File: config.mk
export PLATFORM = asap7
export DESIGN_NAME = sv_range_check_arbiter
export DESIGN_NICKNAME = d
export VERILOG_FILES = /design/src/rtl/sv_range_check_arbiter.sv
export SDC_FILE = /design/constraint.sdc
export NUM_CORES = 1
export LEC_CHECK = 0
export BUFFER_PORTS_ARGS = -buffer_cell BUFx4_ASAP7_75t_R
export CORE_MARGIN = 2
export CORE_UTILIZATION = 30
export CORNER = BC
export CTS_CLUSTER_DIAMETER = 40
export DETAILED_ROUTE_END_ITERATION = 10
export GPL_ROUTABILITY_DRIVEN = 0
export PLACE_DENSITY = 0.64
export REMOVE_ABC_BUFFERS = 1
export SLEW_MARGIN = 20
export SYNTH_ARGS = -nofsm -noshare
export SYNTH_HDL_FRONTEND = slang
export SYNTH_SLANG_ARGS = --single-unit
File: constraint.sdc
# times in ps, capacitances in fF
create_clock -name clk -period 220 [get_ports clk]
set_input_delay 0 -clock clk [delete_from_list [all_inputs] [get_ports clk]]
set_output_delay 0 -clock clk [all_outputs]
set_load 5 [all_outputs]
File: src/rtl/sv_range_check_arbiter.sv
// -----------------------------------------------------------------------------
// sv_range_check_arbiter
//
// Shares one 4-bit range classifier between NUM_REQ requesters. A round-robin
// arbiter picks one pending requester, captures its sample, and a three-state
// sequencer (IDLE -> EVAL -> RESP) returns the classification tagged with the
// requester id. Three saturating hit counters track how many samples fell in
// each range.
//
// Range flags for a sample d:
//   flag 0 : 3 <= d <= 7
//   flag 1 : d in {2, 5, 9}
//   flag 2 : 10 <= d <= 15
//
// Ports:
//   clk        rising-edge clock
//   rst_n      asynchronous active-low reset
//   req        per-requester request, held until granted
//   req_data   packed samples, requester i on bits [4i+3:4i]
//   gnt        one-hot grant, one-cycle pulse (high during EVAL)
//   rsp_valid  result-valid pulse (high during RESP)
//   rsp_id     requester index of the result
//   rsp_flags  {flag2, flag1, flag0} of the captured sample
//   cnt_clr    synchronous clear of all hit counters
//   cnt_r1..3  saturating hit counters for flags 0..2
// -----------------------------------------------------------------------------
module sv_range_check_arbiter #(
    parameter  int NUM_REQ = 4,
    parameter  int CNT_W   = 8,
    localparam int ID_W    = $clog2(NUM_REQ)
) (
    input  logic                   clk,
    input  logic                   rst_n,
    input  logic [NUM_REQ-1:0]     req,
    input  logic [NUM_REQ*4-1:0]   req_data,
    output logic [NUM_REQ-1:0]     gnt,
    output logic                   rsp_valid,
    output logic [ID_W-1:0]        rsp_id,
    output logic [2:0]             rsp_flags,
    input  logic                   cnt_clr,
    output logic [CNT_W-1:0]       cnt_r1,
    output logic [CNT_W-1:0]       cnt_r2,
    output logic [CNT_W-1:0]       cnt_r3
);

    typedef enum logic [1:0] {
        ST_IDLE = 2'd0,
        ST_EVAL = 2'd1,
        ST_RESP = 2'd2
    } state_t;

    // Classify a 4-bit sample into the three (non-exclusive) range flags.
    function automatic logic [2:0] classify(input logic [3:0] d);
        logic r1;
        logic r2;
        logic r3;
        r1 = (d >= 4'd3) && (d <= 4'd7);
        r2 = (d == 4'd2) || (d == 4'd5) || (d == 4'd9);
        r3 = (d >= 4'd10);
        return {r3, r2, r1};
    endfunction

    // Increment a counter by one when enabled, holding at the all-ones value.
    function automatic logic [CNT_W-1:0] sat_inc(input logic [CNT_W-1:0] c,
                                                 input logic             en);
        logic [CNT_W-1:0] res;
        if (en && (c != {CNT_W{1'b1}})) begin
            res = c + CNT_W'(1'b1);
        end else begin
            res = c;
        end
        return res;
    endfunction

    state_t                 state_r;
    logic [ID_W-1:0]        rr_ptr_r;
    logic [3:0]             data_q_r;
    logic [ID_W-1:0]        id_q_r;

    logic [2*NUM_REQ-1:0]   req2_s;
    logic                   found_s;
    logic [ID_W-1:0]        offset_s;
    logic [ID_W:0]          sum_s;
    logic [ID_W-1:0]        winner_s;
    logic [ID_W-1:0]        nxt_ptr_s;
    logic [3:0]             sample_s;
    logic [NUM_REQ-1:0]     gnt_nxt_s;
    logic [2:0]             eval_flags_s;

    // Rotate the request vector so bit k is requester (rr_ptr + k) mod NUM_REQ;
    // the first set bit from the bottom is then the round-robin winner.
    assign req2_s = {req, req} >> rr_ptr_r;

    // Find the lowest set bit of the rotated requests.
    always_comb begin
        found_s  = 1'b0;
        offset_s = '0;
        for (int k = 0; k < NUM_REQ; k++) begin
            if (!found_s && req2_s[k]) begin
                found_s  = 1'b1;
                offset_s = ID_W'(k);
            end else begin
                found_s  = found_s;
            end
        end
    end

    // Map the rotated offset back to an absolute requester index and derive
    // the pointer that starts the next search just past the winner.
    always_comb begin
        sum_s = {1'b0, rr_ptr_r} + {1'b0, offset_s};
        if (sum_s >= (ID_W+1)'(NUM_REQ)) begin
            winner_s = ID_W'(sum_s - (ID_W+1)'(NUM_REQ));
        end else begin
            winner_s = sum_s[ID_W-1:0];
        end
        if (winner_s == ID_W'(NUM_REQ - 1)) begin
            nxt_ptr_s = '0;
        end else begin
            nxt_ptr_s = winner_s + ID_W'(1'b1);
        end
        gnt_nxt_s = {{(NUM_REQ-1){1'b0}}, 1'b1} << winner_s;
    end

    // Select the winner's 4-bit sample out of the packed data bus.
    always_comb begin
        sample_s = 4'h0;
        for (int k = 0; k < NUM_REQ; k++) begin
            if (winner_s == ID_W'(k)) begin
                sample_s = req_data[4*k +: 4];
            end else begin
                sample_s = sample_s;
            end
        end
    end

    assign eval_flags_s = classify(data_q_r);

    // Sequencer: arbitrate in IDLE, publish the result in EVAL, pulse in RESP.
    always_ff @(posedge clk or negedge rst_n) begin
        if (!rst_n) begin
            state_r   <= ST_IDLE;
            rr_ptr_r  <= '0;
            data_q_r  <= 4'h0;
            id_q_r    <= '0;
            gnt       <= '0;
            rsp_valid <= 1'b0;
            rsp_id    <= '0;
            rsp_flags <= 3'b000;
        end else begin
            case (state_r)
                ST_IDLE: begin
                    rsp_valid <= 1'b0;
                    if (found_s) begin
                        data_q_r <= sample_s;
                        id_q_r   <= winner_s;
                        gnt      <= gnt_nxt_s;
                        rr_ptr_r <= nxt_ptr_s;
                        state_r  <= ST_EVAL;
                    end else begin
                        gnt      <= '0;
                        state_r  <= ST_IDLE;
                    end
                end
                ST_EVAL: begin
                    rsp_flags <= eval_flags_s;
                    rsp_id    <= id_q_r;
                    rsp_valid <= 1'b1;
                    gnt       <= '0;
                    state_r   <= ST_RESP;
                end
                ST_RESP: begin
                    rsp_valid <= 1'b0;
                    gnt       <= '0;
                    state_r   <= ST_IDLE;
                end
                default: begin
                    rsp_valid <= 1'b0;
                    gnt       <= '0;
                    state_r   <= ST_IDLE;
                end
            endcase
        end
    end

    // Hit counters: clear wins over a same-cycle increment from EVAL.
    always_ff @(posedge clk or negedge rst_n) begin
        if (!rst_n) begin
            cnt_r1 <= '0;
            cnt_r2 <= '0;
            cnt_r3 <= '0;
        end else if (cnt_clr) begin
            cnt_r1 <= '0;
            cnt_r2 <= '0;
            cnt_r3 <= '0;
        end else if (state_r == ST_EVAL) begin
            cnt_r1 <= sat_inc(cnt_r1, eval_flags_s[0]);
            cnt_r2 <= sat_inc(cnt_r2, eval_flags_s[1]);
            cnt_r3 <= sat_inc(cnt_r3, eval_flags_s[2]);
        end else begin
            cnt_r1 <= cnt_r1;
            cnt_r2 <= cnt_r2;
            cnt_r3 <= cnt_r3;
        end
    end

endmodule
After elaboration in Yosys (flattened, before gate mapping)
Cells that the tools add are included.

Flip-flop bits (word level): 44. Input bits: 23. Output and inout bits: 34. Logic and storage cells: 82.

Add/subtract/negate cells: 6. Magnitude comparators: 4. Equal/unequal tests: 10. Shift-type cells: 2. Multiplexer cells: 27. Reductions and logical operators: 22.

Operators by type and width (number): two-way mux 8 bit (9); adder 8 x 1 -> 8 bit (second input constant) (3); two-way mux 4 bit (6); != test 8 bit (second input constant) (3); two-way mux 2 bit (4); AND reduction 2 bit (4); nonzero test 2 bit (4); >> shifter 8 x 2 -> 4 bit (1); logical AND 1 bit (7); two-way mux 1 bit (7); equality test 2 x 1 -> 1 bit (second input constant) (2); equality test 2 bit (second input constant) (2); equality test 4 x 2 -> 1 bit (second input constant) (1); equality test 4 x 3 -> 1 bit (second input constant) (1); equality test 4 bit (second input constant) (1); greater-or-equal comparator 4 x 2 -> 1 bit (second input constant) (1); greater-or-equal comparator 4 bit (second input constant) (1); <= comparator 4 x 3 -> 1 bit (second input constant) (1); logical NOT 2 bit (2); one-hot mux 2 bit (2 select lines) (1); left shift 1 x 2 -> 4 bit (first input constant) (1); adder 2 x 2 -> 3 bit (1); greater-or-equal comparator 3 bit (second input constant) (1); logical NOT 1 bit (3); 3 further kinds (4).

Longest topological paths before layout
Gate-level depths: netlist of run 1.

Depth in word-level cells: 19. Depth in mapped cells: 8. Mapped depth without buffers: 6.

Worst setup path after synthesis of run 1
OpenSTA, ideal clock, no wires.

Kind: register to register. Start: register, netlist name rsp_valid. End: register cnt_r1[6]. Setup time: 14.8 ps. Arrival: 208.2 ps. Data required time: 205.2 ps. Slack: -3.0 ps. Cell stages (with the launch flop): 7. Path buffers: 0. Period minus slack after synthesis: 223.0 ps. Cells stage by stage: DFFASRHQNx1 > INVx2 > OR4x2 > OR5x1 > OR3x2 > OAI21x1 > AND3x2.

RTL lines: end signal: assignment (line 197) `cnt_r1 <= sat_inc(cnt_r1, eval_flags_s[0]);`; end signal: assignment (line 201) `cnt_r1 <= cnt_r1;`; end: declaration (line 41) `output logic [CNT_W-1:0] cnt_r1,`.

Worst setup path in the final report of run 1
Start: register data_q_r[1]. End: register cnt_r1[6].

Word-level cells in the longest chain between the ends: 5. Elaborated cells between the ends (all ways): 6. Those cells by class: 2 x order compare; 4 x reduce/logical.

Ends and longest elaborated chain: start: declaration (line 77) `logic [3:0] data_q_r;`; start signal: assignment (line 155) `data_q_r <= sample_s;`; greater-or-equal comparator 4 x 2 -> 1 bit or <= comparator 4 x 3 -> 1 bit (tied branches) (line 57) `r1 = (d >= 4'd3) && (d <= 4'd7);`; logical AND 1 bit * (line 57); logical AND 1 bit * (line 67) `if (en && (c != {CNT_W{1'b1}})) begin`; nonzero test 2 bit (no source line) *; AND reduction 2 bit (no source line) *.

Mark *: on every way between the ends. The rest lies on a longest branch, timed or not. A chain may end at the register's enable or synchronous reset.

==> impl_metrics.toml, run 1 <==
[yosys]
syn_avg_cell_area_um2 = 0.1412
synth.ff_latch_count = 43
synth_warnings = 1
netlist_instances = 252
yosysSeqAreaShare = 0.4582
syn_area_um2 = 35.58
synth_cell_types = 35
synth_area_leaders = "DFFASRHQNx1 (46%), INVx1 (5.8%), AND2x2 (4.4%)"
synth-main-ff-cell = "DFFASRHQNx1"
async_flop_share = 1.000
synth_area_leader_cell = "DFFASRHQNx1"
yosysTopAreaCellShare = 0.4582

[run_status]
run_status = "completed"

[min_path]
hp-class = "input port to async pin"

[clock_tree]
cts_tree = "built"
clk_latency_ps = 43
clk_pin_slew_ps = 17
root_buffer = "BUFx4"
clock-sinks = 43
cts_buffers = 5
cts.path.max_buffers = 2
htree_num_levels = 2

[routing]
ant_nets = 0
first_pass_iters = 4
first_iter_violations = 76
avgRoutedWirePerCell_um = 1.647
drc = 0
finalWirelength_um = 761
viasPerCell = 5.665
via_count = 2617

[finish]
num_antenna_cells = 0
stdcell_area_um2 = 48.54
drive_gt1_frac = 0.4063
multi_input_area_um2 = 16.29
area_growth_pct = 36.44
final-seq-area_um2 = 16.30
finalNonFillerCells = 462
nFillCells = 595
fin_nets = 406

[placement]
dpl_cell_area_um2 = 46.31
placed_cells = 437
portBuffers = 56
dp_hpwl_um = 613.9

[timing]
tightestPinTransition_ps = 165.0
fin_crit_ps = 214.1
report.final.slew_viol_count = 0
setup_viol = 0
setup_tns_ps = 0
max-slew-margin-rel = 0.4845
rsz0062_at_grt = "false"
timing.fmax_mhz = 4670
finalHoldViolations = 0
fin_crit_sh = 0.9734
whs_ps = 0.3126
fin_skew_ps = 3.743

[setup_path]
crit_path_max_incr_delay_ps = 50
reg2reg_depth = 6
cp-end-kind = "register"
worstPathMaxFanout = 4
setup.worst_path.start_class = "register"
slowest_stage = "DFFASRHQNx1"
path_class = "register to register"
worst-r2r-setup-slack_ps = 6
required_ps = 249
cp.arrival_ps = 243
crit_family = "simple AND/OR/NAND/NOR gates"
reg2reg_to = "cnt_r1[6]"
worstPathCellList = "OA21x2, OR4x2, OR5x1, OR3x2, OAI21x1, AND3x2"
timing.rr.start = "data_q_r[1]"
crit_buf_inv = 0

[power_and_ir_drop]
swShare = 0.3927
switching_power_uw = 467.5
intPower_uw = 722.9
vdd_drop_max_mv = 6.380
power.leakage_uw = 0.02502
clock_power_share = 0.156
combPwrFrac = 0.529
sequentialPowerShare = 0.315
power_uw = 1190
power_density_mw_per_mm2 = 24530

[global_routing]
grt_usage = 0.04158
grt_max_degree = 44
grt_pass1_wl_um = 1240
first_global_vias = 2463
overflow = 0

[floorplan]
initial_core_util = 0.3128
die_h_um = 14.89
dieArea_um2 = 221.7
ios = 57
die_w_um = 14.89
core_area_um2 = 113.7
placementRows = 39

[run]
maxCapViolations = 0
## state kept, by name, summed over array words and instances, names as in the netlist
register,cells
rsp_id,2
id_q_r,2
rsp_flags,3
rr_ptr_r,2
cnt_r1,8
cnt_r2,8
rsp_valid,1
state_r,1
data_q_r,4
cnt_r3,8
gnt,4
## logic make-up after synthesis
| family | after synthesis | share of synthesized area |
|---|---|---|
| AOI/OAI and AO/OA | 52 | 0.1824 |
| xor gates and xnor gates | 9 | 0.04098 |
| buffers and inverters | 59 | 0.08320 |
| DFF | 43 | 0.4582 |
| other | 1 | 0.001230 |
| and+or+nand+nor | 88 | 0.2340 |
## what timing repair did
item                                    in CTS  in global routing
endpoints found under the hold margin       54                  0
endpoints found under the setup margin       0                  4
setup buffers                                0                  2
gates resized for setup                      0                  1
hold buffers                                15                  0
## metal layers
metal | vias up | global-route usage | wire length (um)
M3 | 127 | 0.07389 | 334
M7 | - | 0 | 0
M5 | 0 | 0.006783 | 11
M2 | 1408 | 0.09920 | 332
M1 | 1060 | - | -
M6 | 0 | 0 | 0
M4 | 22 | 0.02427 | 83
## cells in the mapped netlist (3+ instances only)
| cell type | count |
|---|---|
| AO21x1 | 6 |
| AO221x1 | 5 |
| AO32x1 | 5 |
| AOI211x1 | 7 |
| OA211x2 | 3 |
| DFFASRHQNx1 | 43 |
| OA21x2 | 11 |
| OR3x1 | 9 |
| NAND2x1 | 9 |
| BUFx2 | 8 |
| NOR2x1 | 14 |
| XNOR2x2 | 7 |
| BUFx3 | 3 |
| OR5x1 | 5 |
| INVx1 | 47 |
| AND2x2 | 18 |
| OR4x1 | 5 |
| OR2x2 | 4 |
| AND3x1 | 14 |
| OAI21x1 | 8 |
| OA22x2 | 4 |
## worst min-delay path, stage by stage
cell   delay, ps
BUFx2         10
BUFx4         16
BUFx2         47
## through the flow
step	setup WS (ps)	util
CTS	3.849	0.4246
detailed placement	7.334	0.4072
finish	5.858	0.4268
global placement	9.680	0.4072
floorplan	-3.101	-
global route	1.042	0.4268
## cell type report
| class | count | area share |
|---|---|---|
| clock buffers | 8 | 0.01832 |
| inverters | 48 | 0.04356 |
| multi-input cells | 149 | 0.3355 |
| flip-flops and latches | 43 | 0.3358 |
| well taps | 78 | 0.04686 |
| tie cells | 43 | 0.03875 |
| repair buffers | 93 | 0.1811 |
## worst max-delay path by stage
stage	from	endpoint	cells past startpoint
3_5_place_dp	data_q_r[2]	cnt_r2[3]	7
6_report	data_q_r[1]	cnt_r1[6]	6
2_1_floorplan	rsp_valid	cnt_r1[6]	6
5_1_grt	data_q_r[2]	cnt_r2[3]	7
3_3_place_gp	data_q_r[2]	cnt_r2[3]	7
4_1_cts	data_q_r[2]	cnt_r2[3]	7
## placed cells by master (no fill, tap or decap), drive strengths merged, types with 2 or more instances in the layout
cell type / netlist / final
AO21: 6 / 6
AO32: 5 / 5
AOI21: 2 / 2
AND2: 18 / 18
TIEHI: 1 / 43
AO221: 5 / 5
AOI211: 7 / 7
OR3: 11 / 11
NOR3: 2 / 2
OR2: 4 / 4
OA21: 11 / 11
DFFASRHQN: 43 / 43
OA211: 3 / 3
INV: 48 / 48
NAND2: 9 / 9
XNOR2: 8 / 8
OR5: 5 / 5
AND4: 2 / 2
OA22: 4 / 4
BUF: 11 / 101
OR4: 6 / 6
NOR2: 15 / 15
OAI21: 8 / 8
AND3: 15 / 15
## power by group through the flow
stage	Combinational [uW]	Sequential, uW	Clock, uW
after global routing	660	380	198
after detailed placement	592	389	0
after global placement	589	387	0
final	629	375	186
after CTS	616	383	189
after floorplan	411	390	0
Note: power is estimated with default switching activity, not from simulation.
==> run 2: changes to the inputs <==
--- a/config.mk
+++ b/config.mk
@@ -5,7 +5,7 @@
 export SDC_FILE = /design/constraint.sdc
 export NUM_CORES = 1
 export LEC_CHECK = 0
-export BUFFER_PORTS_ARGS = -buffer_cell BUFx4_ASAP7_75t_R
+export BUFFER_PORTS_ARGS = -buffer_cell BUFx2_ASAP7_75t_R
 export CORE_MARGIN = 2
 export CORE_UTILIZATION = 30
 export CORNER = BC
==> run 2 against run 1 <==
Power is 4.6% lower; clock-buffer cell count shrank 2; critical path depth grew 1; clock skew down 0.27 ps; clock power shrank 13%; flip-flop and latch count stayed put; routed wire length grew 1.7%; utilization decreased by 0.71 points; final cell count grew 3.0%; combinational power fell by 4.6%; non-clock buffer count up 14; worst setup slack worse by 1.3 ps; largest cell class unchanged.
==> impl_metrics.toml, run 2 (synthesized netlist as in run 1, its figures left out) <==
[run_status]
run_status = "completed"

[floorplan]
die_h_um = 14.89
initial_core_util = 0.3128
dieArea_um2 = 221.7
die_w_um = 14.89
core_area_um2 = 113.7
placementRows = 39
ios = 57

[placement]
dp_hpwl_um = 610.7
portBuffers = 56
placed_cells = 436
dpl_cell_area_um2 = 44.59

[finish]
reg_top3 = "cnt_r1: 8 flops, cnt_r2: 8 flops, cnt_r3: 8 flops"
final_common_cell = "BUFx2"
multi_input_area_um2 = 16.29
area_growth_pct = 34.18
finalNonFillerCells = 476
nFillCells = 577
fin_nets = 420
num_antenna_cells = 0
drive_gt1_frac = 0.4271
mostFrequentLayoutCells = "BUFx2 (88), INVx1 (47), DFFASRHQNx1 (43), TIEHIx1 (43), BUFx3 (19)"
final-seq-area_um2 = 16.30
stdcell_area_um2 = 47.73

[setup_path]
cp-end-kind = "register"
worstPathMaxFanout = 5
path_class = "register to register"
crit_path_max_incr_delay_ps = 51
cp.arrival_ps = 245
worstPathCellList = "BUFx3, XOR2x2, AND3x1, OA211x2, AND3x2, XNOR2x2, AND2x2"
required_ps = 249
slowest_stage = "DFFASRHQNx1"
setup.worst_path.start_class = "register"

[timing]
rsz0062_at_grt = "true"
tightestPinTransition_ps = 134.0
fin_skew_ps = 3.477
fin_crit_sh = 0.9794
setup_viol = 0
whs_ps = 1.227
setup_tns_ps = 0
max-slew-margin-rel = 0.5813
fin_crit_ps = 215.5
report.final.slew_viol_count = 0
timing.fmax_mhz = 4641
finalHoldViolations = 0

[routing]
drc = 0
finalWirelength_um = 774
ant_nets = 0
wl_m4_um = 90
m2_length_um = 323
first_iter_violations = 48
viasPerCell = 5.718
first_pass_iters = 4
via_count = 2722
dr_wl_m3_um = 349
avgRoutedWirePerCell_um = 1.626

[clock_tree]
cts.path.max_buffers = 2
root_buffer = "BUFx4"
cts_buffers = 5
cts_tree = "built"
clk_latency_ps = 43
htree_num_levels = 2
clk_pin_slew_ps = 19
clock-sinks = 43

[global_routing]
grt_usage = 0.04279
grt_pass1_wl_um = 1280
overflow = 0
first_global_vias = 2547
grt_max_degree = 41

[min_path]
hp-class = "input port to register"

[power_and_ir_drop]
vdd_drop_max_mv = 6.721
power_density_mw_per_mm2 = 23790
power.leakage_uw = 0.02347

[run]
maxCapViolations = 0
[run 2: cell types whose count changed in the layout (fill, tap and decap cells not counted), sizes merged]
cell	delta
BUF	+12
INV	+2
[run 2: area by class of cell]
type,count,area share
tap,78,0.04765
tie,43,0.03940
multi-input combinational,149,0.3412
clock buffer,6,0.01222
sequential,43,0.3415
clock inverter,2,0.003054
inverter,48,0.04429
timing repair buffer,107,0.1707
[run 2: report_power, final]
part / internal [uW] / switching (uW) / total [uW]
sequential: 315 / 59.4 / 375
clock: 65.2 / 95.4 / 161
combinational: 281 / 319 / 600
[run 2: what timing repair did]
action	CTS	global route
hold buffers	31	0
endpoints found under the hold margin	54	0
resized for setup	0	1
setup endpoints to repair	0	6
setup buffers	0	1
[run 2: critical path, delay by kind of cell, from the launching register on]
kind / cells / cell delay, ps
flip-flops: 1 / 51
XOR/XNOR: 2 / 45
AND/OR/NAND/NOR: 3 / 60
buffers and inverters: 1 / 19
AO/OA/AOI/OAI: 1 / 27
[run 2: final timing paths]
check / from / end / slack [ps] / cells past startpoint
setup / recovery: data_q_r[2] / cnt_r2[3] / 5 / 7
max in group asynchronous: rst_n / rsp_flags[0] / 154 / 6
hold / removal: req_data[5] / data_q_r[1] / 1 / 4
setup reg to reg: data_q_r[2] / cnt_r2[3] / 5 / 7
min in group asynchronous: rst_n / cnt_r2[0] / 9 / 6
hold reg to reg: rsp_flags[1] / rsp_flags[1] / 39 / 1
[run 2: through the flow]
step	setup slack [ps]	total power, uW	util
after global placement	9.247	943.2	0.3921
after CTS	3.435	1134	0.4183
after global routing	-0.05518	1182	0.4197
after detailed placement	7.459	946.1	0.3921
after floorplan	-3.101	800.6	-
final	4.537	1136	0.4197
[run 2: per-layer routing]
metal | global-route usage | share of wire
M6 | 0 | 0
M2 | 0.1014 | 0.42
M5 | 0.006962 | 0.014
M4 | 0.02218 | 0.12
M3 | 0.07879 | 0.45
M7 | 0 | 0
